--- src/rtl/gb_cpu_sequencer.sv ---
// M-cycle sequencer: T-cycle phase, instruction register, CB-prefix flag and
// schedule slot index, with early termination, interrupt dispatch, HALT and lock.
module gb_cpu_sequencer (
    input  logic       clk,
    input  logic       reset_n,
    input  logic [7:0] opcode_fetched,
    input  logic [2:0] instr_len,
    input  logic [2:0] cond_len,
    input  logic       cond_true,
    input  logic       prefix_op,
    input  logic       halt_op,
    input  logic       illegal_op,
    input  logic       ime,
    input  logic       int_req,
    output logic [7:0] ir,
    output logic       cb_prefix,
    output logic [1:0] t_phase,
    output logic [2:0] m_idx,
    output logic       ir_load,
    output logic       instr_done,
    output logic       int_dispatch,
    output logic       halted,
    output logic       locked
);

    typedef enum logic [1:0] {
        S_EXEC,
        S_INT_DISPATCH,
        S_HALTED,
        S_LOCKED
    } state_t;

    state_t     state_q, state_d;
    logic [1:0] t_phase_q, t_phase_d;
    logic [2:0] m_idx_q, m_idx_d;
    logic [7:0] ir_q, ir_d;
    logic       cb_q, cb_d;

    logic       boundary;
    logic [2:0] last_idx;
    logic       instr_end;

    assign boundary  = (t_phase_q == 2'd3);
    // A length of 0 behaves as a single M-cycle instruction.
    assign last_idx  = (instr_len == 3'd0) ? 3'd0 : instr_len - 3'd1;
    assign instr_end = (m_idx_q == last_idx) ||
                       ((cond_len != 3'd0) && (m_idx_q == cond_len - 3'd1) && !cond_true);

    always_ff @(posedge clk or negedge reset_n) begin
        if (!reset_n) begin
            state_q   <= S_EXEC;
            t_phase_q <= 2'd0;
            m_idx_q   <= 3'd0;
            ir_q      <= 8'h00;
            cb_q      <= 1'b0;
        end else begin
            state_q   <= state_d;
            t_phase_q <= t_phase_d;
            m_idx_q   <= m_idx_d;
            ir_q      <= ir_d;
            cb_q      <= cb_d;
        end
    end

    always_comb begin
        state_d    = state_q;
        t_phase_d  = t_phase_q + 2'd1;
        m_idx_d    = m_idx_q;
        ir_d       = ir_q;
        cb_d       = cb_q;
        ir_load    = 1'b0;
        instr_done = 1'b0;
        case (state_q)
            S_EXEC: begin
                if (boundary) begin
                    if (!instr_end) begin
                        m_idx_d = m_idx_q + 3'd1;
                    end else if (illegal_op) begin
                        state_d = S_LOCKED;
                    end else if (halt_op) begin
                        state_d    = S_HALTED;
                        m_idx_d    = 3'd0;
                        instr_done = 1'b1;
                    end else if (int_req && ime && !prefix_op) begin
                        // The overlapped fetch is discarded; ir keeps the finished opcode.
                        state_d    = S_INT_DISPATCH;
                        m_idx_d    = 3'd0;
                        instr_done = 1'b1;
                    end else begin
                        ir_d       = opcode_fetched;
                        cb_d       = prefix_op;
                        m_idx_d    = 3'd0;
                        ir_load    = 1'b1;
                        instr_done = 1'b1;
                    end
                end
            end
            S_INT_DISPATCH: begin
                if (boundary) begin
                    if (m_idx_q == 3'd4) begin
                        state_d = S_EXEC;
                        m_idx_d = 3'd0;
                        ir_d    = opcode_fetched;
                        cb_d    = 1'b0;
                        ir_load = 1'b1;
                    end else begin
                        m_idx_d = m_idx_q + 3'd1;
                    end
                end
            end
            S_HALTED: begin
                m_idx_d = 3'd0;
                if (boundary && int_req) begin
                    if (ime) begin
                        state_d = S_INT_DISPATCH;
                    end else begin
                        state_d = S_EXEC;
                        ir_d    = opcode_fetched;
                        cb_d    = 1'b0;
                        ir_load = 1'b1;
                    end
                end
            end
            S_LOCKED: begin
                t_phase_d = t_phase_q;
            end
            default: begin
                state_d = S_EXEC;
            end
        endcase
    end

    assign ir           = ir_q;
    assign cb_prefix    = cb_q;
    assign t_phase      = t_phase_q;
    assign m_idx        = m_idx_q;
    assign int_dispatch = (state_q == S_INT_DISPATCH);
    assign halted       = (state_q == S_HALTED);
    assign locked       = (state_q == S_LOCKED);

endmodule

--- config.mk ---
export PLATFORM = asap7
export DESIGN_NAME = gb_cpu_sequencer
export DESIGN_NICKNAME = d
export VERILOG_FILES = /design/src/rtl/gb_cpu_sequencer.sv
export SDC_FILE = /design/constraint.sdc
export NUM_CORES = 1
export LEC_CHECK = 0
export BUFFER_PORTS_ARGS = -buffer_cell BUFx3_ASAP7_75t_R
export CORE_ASPECT_RATIO = 1.2
export CORE_MARGIN = 1
export CORE_UTILIZATION = 25
export CORNER = BC
export DETAILED_ROUTE_END_ITERATION = 12
export SETUP_SLACK_MARGIN = 40.0
export SYNTH_ARGS = -nofsm -noshare
export SYNTH_HDL_FRONTEND = slang
export SYNTH_SLANG_ARGS = --single-unit
export TNS_END_PERCENT = 100
--- constraint.sdc ---
# times in ps, capacitances in fF
create_clock -name clk -period 230 [get_ports clk]
set_clock_uncertainty 10 [all_clocks]
set_input_delay 23 -clock clk [delete_from_list [all_inputs] [get_ports clk]]
set_output_delay 23 -clock clk [all_outputs]
set_load 1 [all_outputs]
# Yosys cells after proc, flatten, opt, wreduce, memory -nomap -nowiden
# Cells that the tools add are included.
[totals]
reg_bits = 16
in_bits = 22
[op_classes]
add_sub_neg = 4
eq_ne = 18
muxes = 51
n_reduce_logical = 15
[ops]
columns = ["operator", "count"]
rows = [
  ["$mux W8", 9],
  ["$pmux W8 S3", 1],
  ["$mux W1", 23],
  ["$mux W3", 6],
  ["$mux W2", 8],
  ["$ne A2 B2 Y1 const B", 6],
  ["$reduce_and A10 Y1", 1],
  ["$pmux W3 S3", 1],
  ["$reduce_and A7 Y1", 1],
  ["$eq A2 B2 Y1 const B", 3],
  ["$eq A3 B3 Y1", 2],
  ["$ne A2 B1 Y1 const B", 3],
  ["$pmux W1 S3", 2],
  ["$pmux W2 S3", 1],
  ["$reduce_bool A3 Y1", 2],
  ["$sub A3 B1 Y3 const B", 2],
  ["$logic_and A1 B1 Y1", 5],
  ["$ne A4 B4 Y1 const B", 1],
  ["$reduce_and A4 Y1", 1],
  ["$add A3 B1 Y3 const B", 1],
  ["$eq A3 B3 Y1 const B", 1],
  ["$logic_not A3 Y1", 1],
  ["$ne A3 B3 Y1 const B", 1],
  ["$add A2 B1 Y2 const B", 1],
  ["4 further kinds", 5],
]

# Depth between registers and ports, before layout
# Gate-level depths: netlist (run 1).
[logic_depth]
depth_word = 8
depth_mapped = 9

# Least setup slack after synthesis (run 1)
# OpenSTA, ideal clock, no wires.
[synth_timing]
path_type = "register -> register"
startpoint = "reg m_idx_q[1] (netlist: m_idx[1])"
endpoint = "reg m_idx_q[2] (netlist: m_idx[2])"
arrival_time_ps = 208.6
required_ps = 205.5
setup_slack_ps = -3.1
stages_incl_launch_ff = 9
path_cell_list = "DFFASRHQNx1 BUFx6f XOR2x1 AND5x1 AO221x1 AOI211x1 OA21x2 AND4x1 OR3x2"
[synth_between]
elab_chain_len = 7
word_cells_on_any_way = 14
classes_between = "add/sub (1); eq/ne (4); mux (5); reduce/logical (4)"
[synth_rtl]
columns = ["element", "line", "source"]
rows = [
  ["from (decl)", "35", "logic [2:0] m_idx_q, m_idx_d;"],
  ["from (signal assigned)", "59", "m_idx_q <= m_idx_d;"],
  ["branches (longest 7 deep; another with $add A3 B1 Y3)", "n/a", ""],
]
# Several ways; the timed one is not identified. The select of a mux whose other input is x is not followed.
# A chain may end at the register's enable or synchronous reset.

# Final worst setup path (run 1)
[layout_timing]
startpoint = "reg m_idx_q[1] (netlist: m_idx[1])"
endpoint = "out ir_load"
[layout_between]
elab_chain_len = 7
word_cells_on_any_way = 11
classes_between = "eq/ne (3); mux (5); reduce/logical (3)"
[layout_rtl]
columns = ["element", "line", "source"]
rows = [
  ["$eq A3 B3 Y1", "47", "((cond_len != 3'd0) && (m_idx_q == cond_len - 3'd1) && !cond_true);"],
  ["$logic_and A1 B1 Y1 (2 in series)", "47", ""],
  ["$logic_or A1 B1 Y1", "46", "assign instr_end = (m_idx_q == last_idx) ||"],
  ["$mux W1", "76", "if (!instr_end) begin"],
  ["$mux W1", "75", "if (boundary) begin"],
  ["$pmux W1 S3 *", "73", "case (state_q)"],
  ["to (decl)", "19", "output logic ir_load,"],
]
# Every way passes the cells marked *; elsewhere a longest branch is shown, timed or not.

==> results of run 1 <==
flip-flops by register name, indices dropped and copies added, names as in the netlist:
name	flops
ir	8
cb_prefix	1
t_phase	2
m_idx	3
state_q	2
final timing paths:
check | startpoint | end | cells past startpoint
setup / recovery | m_idx[1] | ir_load | 9
hold / removal | opcode_fetched[1] | ir[1] | 3
setup reg to reg | m_idx[1] | m_idx[2] | 11
hold reg to reg | t_phase[1] | t_phase[1] | 1
max in group asynchronous | reset_n | ir[4] | 3
min in group asynchronous | reset_n | ir[5] | 3
final cells by class:
type / count / area (sq um) / area share
Tap cell: 66 / 1.92 / 0.0712
Tie cell: 16 / 0.700 / 0.0259
Inverter: 26 / 1.27 / 0.0469
Multi-Input combinational cell: 91 / 9.65 / 0.357
Timing Repair Buffer: 75 / 7.04 / 0.260
Sequential cell: 16 / 6.07 / 0.224
Clock buffer: 4 / 0.394 / 0.0146
worst reg2reg max path, delay by kind of cell (launching register included):
family	cells	stage delay (ps)
AOI/OAI and AO/OA	4	74
buffers and inverters	4	63
and+or+nand+nor	2	50
DFF	1	47
xor gates and xnor gates	1	15
power groups by stage:
stage / Clock, W / Combinational (W) / Sequential, W
5_1_grt: 0.0000747 / 0.000696 / 0.000216
3_3_place_gp: 0 / 0.000596 / 0.000216
2_1_floorplan: 0 / 0.000428 / 0.000203
3_5_place_dp: 0 / 0.000596 / 0.000216
4_1_cts: 0.0000720 / 0.000641 / 0.000212
6_report: 0.0000707 / 0.000666 / 0.000212
stage by stage:
stage	power [W]	setup TNS, ps	cell area, sq um	worst slack, ps
after global placement	0.000811	-130	24.4	-12.7
after floorplan	0.000631	0	18.0	0.101
after global routing	0.000987	-453	27.0	-38.8
after CTS	0.000925	-226	26.4	-30.9
after detailed placement	0.000811	-161	24.4	-15.0
final	0.000949	-352	27.0	-30.5
cells in the final DEF (no fill, tap or decap), types with 3 or more instances in the layout:
cell,count
AND2x2_ASAP7_75t_R,13
AND3x1_ASAP7_75t_R,4
AND4x1_ASAP7_75t_R,4
AO21x1_ASAP7_75t_R,7
AO21x2_ASAP7_75t_R,9
BUFx2_ASAP7_75t_R,14
BUFx3_ASAP7_75t_R,55
BUFx6f_ASAP7_75t_R,8
DFFASRHQNx1_ASAP7_75t_R,16
INVx1_ASAP7_75t_R,21
INVx2_ASAP7_75t_R,4
NAND2x1_ASAP7_75t_R,9
NOR2x1_ASAP7_75t_R,12
OA211x2_ASAP7_75t_R,5
OA21x2_ASAP7_75t_R,6
OAI21x1_ASAP7_75t_R,3
TIEHIx1_ASAP7_75t_R,16
XNOR2x2_ASAP7_75t_R,3
timing repair:
item | CTS | global route
resized for setup | 5 | 11
hold buffers | 10 | 0
cloned | 1 | 0
endpoints found under the hold margin | 24 | 0
setup endpoints to repair | 18 | 19
pin swaps | 9 | 2
setup buffers | 7 | 2
cell usage after synthesis, types with 2 or more instances:
cell type	n
OA211x2_ASAP7_75t_R	5
INVx1_ASAP7_75t_R	23
XNOR2x2_ASAP7_75t_R	3
AO21x1_ASAP7_75t_R	7
AND3x1_ASAP7_75t_R	4
DFFASRHQNx1_ASAP7_75t_R	16
AND4x1_ASAP7_75t_R	4
INVx2_ASAP7_75t_R	2
BUFx2_ASAP7_75t_R	2
AND2x2_ASAP7_75t_R	15
AO21x2_ASAP7_75t_R	9
NAND2x1_ASAP7_75t_R	11
XOR2x1_ASAP7_75t_R	2
NOR2x1_ASAP7_75t_R	14
OAI21x1_ASAP7_75t_R	3
BUFx6f_ASAP7_75t_R	2
OA21x2_ASAP7_75t_R	6
cell families after synthesis:
kind of cell,synth area share
AOI/OAI and AO/OA,0.226
and+or+nand+nor,0.268
other,0.00255
xor gates and xnor gates,0.0485
buffers and inverters,0.101
DFF,0.354
metal layers:
metal / track usage / share of wire / wire length, microns / up-vias
M7: 0 / 0 / 0 / -
M2: 0.0875 / 0.37 / 137 / 769
M4: 0.0158 / 0.059 / 22 / 30
M1: - / - / - / 608
M6: 0 / 0 / 0 / 0
M3: 0.0981 / 0.51 / 191 / 57
M5: 0.0184 / 0.056 / 21 / 0
==> impl_metrics.prom, run 1 <==
# TYPE chip_impl_metric gauge
chip_impl_metric{name="first_global_vias",unit=""} 1505
chip_impl_metric{name="slew_headroom",unit=""} 0.833
chip_impl_metric{name="portion_of_total_power_attributed_to_sequential_cells",unit=""} 0.224
chip_impl_metric{name="detailroute.via_count",unit=""} 1464
chip_impl_metric{name="die_height",unit="microns"} 11.1
chip_impl_metric{name="final_routed_drc_violation_total",unit=""} 0
chip_impl_info{name="synth.area.top_cells",value="DFFASRHQNx1_ASAP7_75t_R (35%), AND2x2_ASAP7_75t_R (7.7%), NOR2x1_ASAP7_75t_R (7.1%)"} 1
chip_impl_metric{name="cts.reportedPaths.clkPinSlew",unit="ps"} 21
chip_impl_metric{name="synth_seq_area_share",unit=""} 0.354
chip_impl_info{name="crit_path_cell_trace",value="BUFx6f, XOR2x1, AND5x1, AO221x1, AOI211x1, AO21x1, BUFx6f, INVx6, BUFx6f"} 1
chip_impl_metric{name="routedWlPerCell",unit="microns"} 1.27
chip_impl_metric{name="internal_power_consumption",unit="W"} 0.000609
chip_impl_metric{name="wire_length_of_the_first_global_routing_pass",unit="microns"} 624
chip_impl_info{name="endpoint_kind",value="primary output"} 1
chip_impl_metric{name="cts_buffer_depth",unit=""} 2
chip_impl_info{name="path_delay_family",value="compound AO/OA/AOI/OAI gates"} 1
chip_impl_metric{name="max-vdd-ir-drop",unit="uV"} 4210
chip_impl_metric{name="crit_path_max_incr_delay",unit="ps"} 48
chip_impl_metric{name="max_slew.worst_pin.slew",unit="ps"} 53.4
chip_impl_info{name="cts_tree",value="built"} 1
chip_impl_metric{name="place.gp.congestion",unit=""} 0.502
chip_impl_metric{name="setup-violations-final",unit=""} 16
chip_impl_metric{name="ctsHtreeMaxLevel",unit=""} 1
chip_impl_metric{name="die_area",unit="sq um"} 106
chip_impl_info{name="synth_top_flop_cell",value="DFFASRHQNx1_ASAP7_75t_R"} 1
chip_impl_metric{name="grt_remaining_overflow",unit=""} 0
chip_impl_info{name="status",value="finished with violations"} 1
chip_impl_metric{name="synthArstFlopShare",unit=""} 1.00
chip_impl_info{name="worst_setup_path_start_kind",value="flop"} 1
chip_impl_info{name="yosys.area.top_type",value="DFFASRHQNx1_ASAP7_75t_R"} 1
chip_impl_metric{name="power_frac_comb",unit=""} 0.702
chip_impl_metric{name="starting_density_of_the_core",unit=""} 0.256
chip_impl_metric{name="clock_latency",unit="ps"} 32
chip_impl_metric{name="pin_count_of_the_biggest_net_entering_global_routing",unit=""} 17
chip_impl_metric{name="timing_hold_violations_final",unit=""} 0
chip_impl_info{name="grt_setup_unrepaired",value="true"} 1
chip_impl_metric{name="critical_path.n_buffers_inverters",unit=""} 4
chip_impl_metric{name="pin_count",unit=""} 41
chip_impl_metric{name="drt_first_iter_violations",unit=""} 13
chip_impl_metric{name="synth_largest_type_area_fraction",unit=""} 0.354
chip_impl_metric{name="power.share.switching",unit=""} 0.358
chip_impl_info{name="worstSetupPathType",value="reg -> out"} 1
chip_impl_metric{name="fp.coreArea",unit="sq um"} 66.9
chip_impl_metric{name="n_fill_cell",unit=""} 373
chip_impl_metric{name="tritoncts.num_buffers",unit=""} 3
chip_impl_metric{name="placed_cell_count",unit=""} 270
chip_impl_metric{name="area_delta_synth_final",unit="%"} 57.7
chip_impl_metric{name="detailed_place_hpwl",unit="microns"} 293
chip_impl_metric{name="power_per_cell_area",unit="mW/mm^2"} 35100
chip_impl_metric{name="drtAntennaViolNets",unit=""} 0
chip_impl_metric{name="ys_warn_count",unit=""} 1
chip_impl_metric{name="post-route-util",unit=""} 0.404
chip_impl_metric{name="static-leakage-power",unit="nW"} 16.7
chip_impl_metric{name="min_period",unit="ps"} 261
chip_impl_metric{name="postLayoutSetupSlackWorst",unit="ps"} -30.5
chip_impl_metric{name="netlist_area",unit="sq um"} 17.1
chip_impl_metric{name="vias_per_std_cell",unit=""} 4.98
chip_impl_metric{name="grtUsageTotal",unit=""} 0.0454
chip_impl_metric{name="critPathArrivalTime",unit="ps"} 228
chip_impl_metric{name="holdWs",unit="ps"} 3.80
chip_impl_metric{name="power.switching",unit="W"} 0.000340
chip_impl_metric{name="worst-r2r-setup-slack",unit="ps"} -30
chip_impl_metric{name="antenna_cells_inserted",unit=""} 0
chip_impl_metric{name="synth_seq_cells",unit=""} 16
chip_impl_metric{name="final_report_max_slew_violation_count",unit=""} 0
chip_impl_metric{name="die_width",unit="microns"} 9.56
chip_impl_metric{name="postSynthAreaPerCell",unit="sq um"} 0.123
chip_impl_metric{name="final_cells",unit=""} 294
chip_impl_info{name="cp_common_cell",value="BUFx6f_ASAP7_75t_R"} 1
chip_impl_metric{name="drive_gt1_frac",unit=""} 0.561
chip_impl_info{name="worst_hold_path_type",value="in -> reg"} 1
chip_impl_info{name="timing.critical_path.slowest_stage_cell",value="DFFASRHQNx1_ASAP7_75t_R"} 1
chip_impl_metric{name="buffer_ports.inserted",unit=""} 40
chip_impl_metric{name="clock_sink_count",unit=""} 16
chip_impl_metric{name="finalNetCount",unit=""} 251
chip_impl_metric{name="synth_cells",unit=""} 139
chip_impl_metric{name="maxCapViolations",unit=""} 0
chip_impl_metric{name="rows",unit=""} 33
chip_impl_metric{name="worstPathRequired",unit="ps"} 197
chip_impl_metric{name="synth_cell_type_count",unit=""} 28
chip_impl_info{name="violations",value="negative setup slack"} 1
chip_impl_metric{name="achievable-frequency",unit="MHz"} 3840
chip_impl_metric{name="wl",unit="microns"} 372
chip_impl_metric{name="crit_share_post_route",unit=""} 1.13
chip_impl_metric{name="drt_pass1_iterations",unit=""} 3
chip_impl_info{name="root_buffer",value="BUFx2_ASAP7_75t_R"} 1
chip_impl_metric{name="critPathMaxFanout",unit=""} 5
chip_impl_metric{name="clock_power_share",unit=""} 0.075
(Power assumes the default switching activity.)
==> run 2, diff against run 1 <==
--- a/config.mk
+++ b/config.mk
@@ -8,9 +8,10 @@
 export BUFFER_PORTS_ARGS = -buffer_cell BUFx3_ASAP7_75t_R
 export CORE_ASPECT_RATIO = 1.2
 export CORE_MARGIN = 1
-export CORE_UTILIZATION = 25
+export CORE_UTILIZATION = 30
 export CORNER = BC
 export DETAILED_ROUTE_END_ITERATION = 12
+export MAX_ROUTING_LAYER = M5
 export SETUP_SLACK_MARGIN = 40.0
 export SYNTH_ARGS = -nofsm -noshare
 export SYNTH_HDL_FRONTEND = slang
==> impl_metrics.prom, run 2 (synthesis gave the netlist of run 1 again) <==
# TYPE chip_impl_metric gauge
chip_impl_info{name="status",value="finished with violations"} 1
chip_impl_info{name="violations",value="negative setup slack"} 1
chip_impl_metric{name="cts.reportedPaths.clkPinSlew",unit="ps"} 20
chip_impl_metric{name="slew_headroom",unit=""} 0.836
chip_impl_metric{name="clock_power_share",unit=""} 0.074
chip_impl_metric{name="worst-r2r-setup-slack",unit="ps"} -10
chip_impl_metric{name="drtAntennaViolNets",unit=""} 0
chip_impl_info{name="critical_path.reg2reg.endpoint",value="ir[7]"} 1
chip_impl_info{name="crit_path_cell_trace",value="INVx2, BUFx3, AND3x1, OA211x2, NAND2x1, AO21x1, BUFx6f, INVx6, BUFx6f"} 1
chip_impl_metric{name="antenna_cells_inserted",unit=""} 0
chip_impl_metric{name="clock_latency",unit="ps"} 32
chip_impl_info{name="timing.critical_path.slowest_stage_cell",value="DFFASRHQNx1_ASAP7_75t_R"} 1
chip_impl_info{name="cts_tree",value="built"} 1
chip_impl_metric{name="power_frac_comb",unit=""} 0.703
chip_impl_metric{name="drive_gt1_frac",unit=""} 0.547
chip_impl_info{name="crit_end",value="ir_load"} 1
chip_impl_info{name="worst_r2r_startpoint",value="m_idx[2]"} 1
chip_impl_metric{name="power_per_cell_area",unit="mW/mm^2"} 35300
chip_impl_metric{name="worstPathRequired",unit="ps"} 197
chip_impl_metric{name="starting_density_of_the_core",unit=""} 0.309
chip_impl_metric{name="wire_length_of_the_first_global_routing_pass",unit="microns"} 606
chip_impl_metric{name="place.gp.congestion",unit=""} 0.550
chip_impl_metric{name="area_delta_synth_final",unit="%"} 55.3
chip_impl_metric{name="crit_share_post_route",unit=""} 1.12
chip_impl_metric{name="critical_path.n_buffers_inverters",unit=""} 5
chip_impl_metric{name="rows",unit=""} 30
chip_impl_info{name="path_delay_family",value="buffers and inverters"} 1
chip_impl_metric{name="max-vdd-ir-drop",unit="uV"} 5130
chip_impl_metric{name="power.switching",unit="W"} 0.000339
chip_impl_metric{name="postLayoutSetupSlackWorst",unit="ps"} -27.6
chip_impl_metric{name="fp.coreArea",unit="sq um"} 55.5
chip_impl_metric{name="post_dp_cell_area",unit="sq um"} 24.2
chip_impl_metric{name="setup-violations-final",unit=""} 16
chip_impl_info{name="worst_hold_startpoint",value="opcode_fetched[1]"} 1
chip_impl_metric{name="critPathArrivalTime",unit="ps"} 225
chip_impl_metric{name="drt_first_iter_violations",unit=""} 24
chip_impl_info{name="cp_common_cell",value="BUFx6f_ASAP7_75t_R"} 1
chip_impl_info{name="worstSetupPathType",value="reg -> out"} 1
chip_impl_metric{name="clock_sink_count",unit=""} 16
chip_impl_metric{name="cts_buffer_depth",unit=""} 2
chip_impl_metric{name="final_routed_drc_violation_total",unit=""} 0
chip_impl_metric{name="finalNetCount",unit=""} 248
chip_impl_metric{name="pin_count",unit=""} 41
chip_impl_metric{name="multiInputGateArea",unit="sq um"} 9.71
chip_impl_metric{name="ctsHtreeMaxLevel",unit=""} 1
chip_impl_metric{name="tritoncts.num_buffers",unit=""} 3
chip_impl_metric{name="buffer_ports.inserted",unit=""} 40
chip_impl_metric{name="crit_path_max_incr_delay",unit="ps"} 56
chip_impl_metric{name="timing.reg2reg.worst_path_depth",unit=""} 10
chip_impl_metric{name="power.share.switching",unit=""} 0.361
chip_impl_metric{name="routedWlPerCell",unit="microns"} 1.26
chip_impl_metric{name="cp.depth",unit=""} 9
chip_impl_info{name="worst_setup_path_start_kind",value="flop"} 1
chip_impl_metric{name="achievable-frequency",unit="MHz"} 3880
chip_impl_metric{name="final_design_area_no_fill",unit="sq um"} 26.6
chip_impl_metric{name="largest_register_ffs",unit=""} 8
chip_impl_info{name="root_buffer",value="BUFx2_ASAP7_75t_R"} 1
chip_impl_metric{name="pin_count_of_the_biggest_net_entering_global_routing",unit=""} 17
chip_impl_metric{name="n_fill_cell",unit=""} 316
chip_impl_metric{name="final_report_max_slew_violation_count",unit=""} 0
chip_impl_metric{name="detailroute.wirelength.m4",unit="microns"} 20
chip_impl_metric{name="drt_pass1_iterations",unit=""} 2
chip_impl_metric{name="detailed_place_hpwl",unit="microns"} 290
chip_impl_metric{name="timing_hold_violations_final",unit=""} 0
chip_impl_metric{name="regArea",unit="sq um"} 6.07
chip_impl_metric{name="die_height",unit="microns"} 10.3
chip_impl_metric{name="route.layer.m2.wl",unit="microns"} 128
chip_impl_metric{name="detailroute.via_count",unit=""} 1492
chip_impl_info{name="crit_start",value="m_idx[2]"} 1
chip_impl_metric{name="min_period",unit="ps"} 258
chip_impl_info{name="grt_setup_unrepaired",value="true"} 1
chip_impl_metric{name="static-leakage-power",unit="nW"} 16.5
chip_impl_metric{name="critPathMaxFanout",unit=""} 5
chip_impl_metric{name="wl_m3",unit="microns"} 187
chip_impl_metric{name="vias_per_std_cell",unit=""} 5.24
chip_impl_info{name="mostFrequentLayoutCell",value="BUFx3_ASAP7_75t_R"} 1
chip_impl_metric{name="wl",unit="microns"} 360
chip_impl_metric{name="portion_of_total_power_attributed_to_sequential_cells",unit=""} 0.223
chip_impl_info{name="commonest_non_fill_non_tap_cells_in_the_layout",value="BUFx3_ASAP7_75t_R (53), INVx1_ASAP7_75t_R (22), DFFASRHQNx1_ASAP7_75t_R (16), TIEHIx1_ASAP7_75t_R (16), BUFx2_ASAP7_75t_R (14)"} 1
chip_impl_metric{name="maxCapViolations",unit=""} 0
chip_impl_metric{name="first_global_vias",unit=""} 1461
chip_impl_metric{name="internal_power_consumption",unit="W"} 0.000601
chip_impl_metric{name="grtUsageTotal",unit=""} 0.0652
chip_impl_metric{name="post-route-util",unit=""} 0.479
chip_impl_metric{name="die_width",unit="microns"} 8.90
chip_impl_metric{name="grt_remaining_overflow",unit=""} 0
chip_impl_info{name="worst_hold_path_type",value="in -> reg"} 1
chip_impl_metric{name="max_slew.worst_pin.slew",unit="ps"} 52.4
chip_impl_info{name="endpoint_kind",value="primary output"} 1
chip_impl_metric{name="die_area",unit="sq um"} 91.5
## run 2: worst min path at each step
| stage | to | slack (ps) | depth (start not counted) |
|---|---|---|---|
| after global placement | ir[2] | 17 | 1 |
| final | ir[1] | 4 | 3 |
| after CTS | ir[1] | 3 | 3 |
| after detailed placement | ir[2] | 17 | 1 |
| after floorplan | cb_prefix | -4 | 0 |
| after global routing | ir[1] | 3 | 3 |
## run 2: timing repair
| item | 4_1_cts | 5_1_grt |
|---|---|---|
| hold endpoints to repair | 24 | 0 |
| gates resized for setup | 12 | 2 |
| gates cloned | 1 | 0 |
| setup buffers | 7 | 0 |
| hold buffers | 10 | 0 |
| pin swaps | 7 | 2 |
| setup endpoints to repair | 17 | 17 |
## run 2: per-stage QoR
| step | setup slack, ps | std cells | power, W | hold slack (ps) | setup TNS, ps |
|---|---|---|---|---|---|
| 6_report | -27.6 | 285 | 0.000940 | 4.09 | -163 |
| 2_1_floorplan | 0.101 | 154 | 0.000631 | -3.90 | 0 |
| 3_3_place_gp | -9.84 | 263 | 0.000812 | 16.7 | -49.3 |
| 4_1_cts | -28.8 | 285 | 0.000937 | 3.44 | -158 |
| 3_5_place_dp | -10.4 | 263 | 0.000812 | 17.1 | -53.0 |
| 5_1_grt | -36.2 | 285 | 0.000976 | 2.88 | -268 |
## run 2: final cells by class
class	instances	area share
clock buffers	4	0.0148
inverters	26	0.0482
multi-input cells	91	0.365
flip-flops and latches	16	0.228
well taps	60	0.0657
tie cells	16	0.0263
repair buffers	72	0.252
## run 2: tightest hold or removal path, cell delays in order
cell and delay (ps):
BUFx2_ASAP7_75t_R 11, BUFx3_ASAP7_75t_R 11, AO21x2_ASAP7_75t_R 15
## run 2: power by group through the flow
stage | Clock [W] | Sequential (W) | Combinational (W)
after global routing | 0.0000740 | 0.000212 | 0.000689
after CTS | 0.0000714 | 0.000210 | 0.000656
final | 0.0000696 | 0.000209 | 0.000661
after detailed placement | 0 | 0.000215 | 0.000598
after floorplan | 0 | 0.000203 | 0.000428
after global placement | 0 | 0.000214 | 0.000598
## run 2: routing by layer
metal  share of wire  global-route usage  up-vias
M7                 0                   -        -
M6                 0                   -        0
M5             0.067              0.0264        0
M4             0.056              0.0105       30
M3              0.52               0.105       70
M2              0.36               0.101      788
M1                 -                   -      604
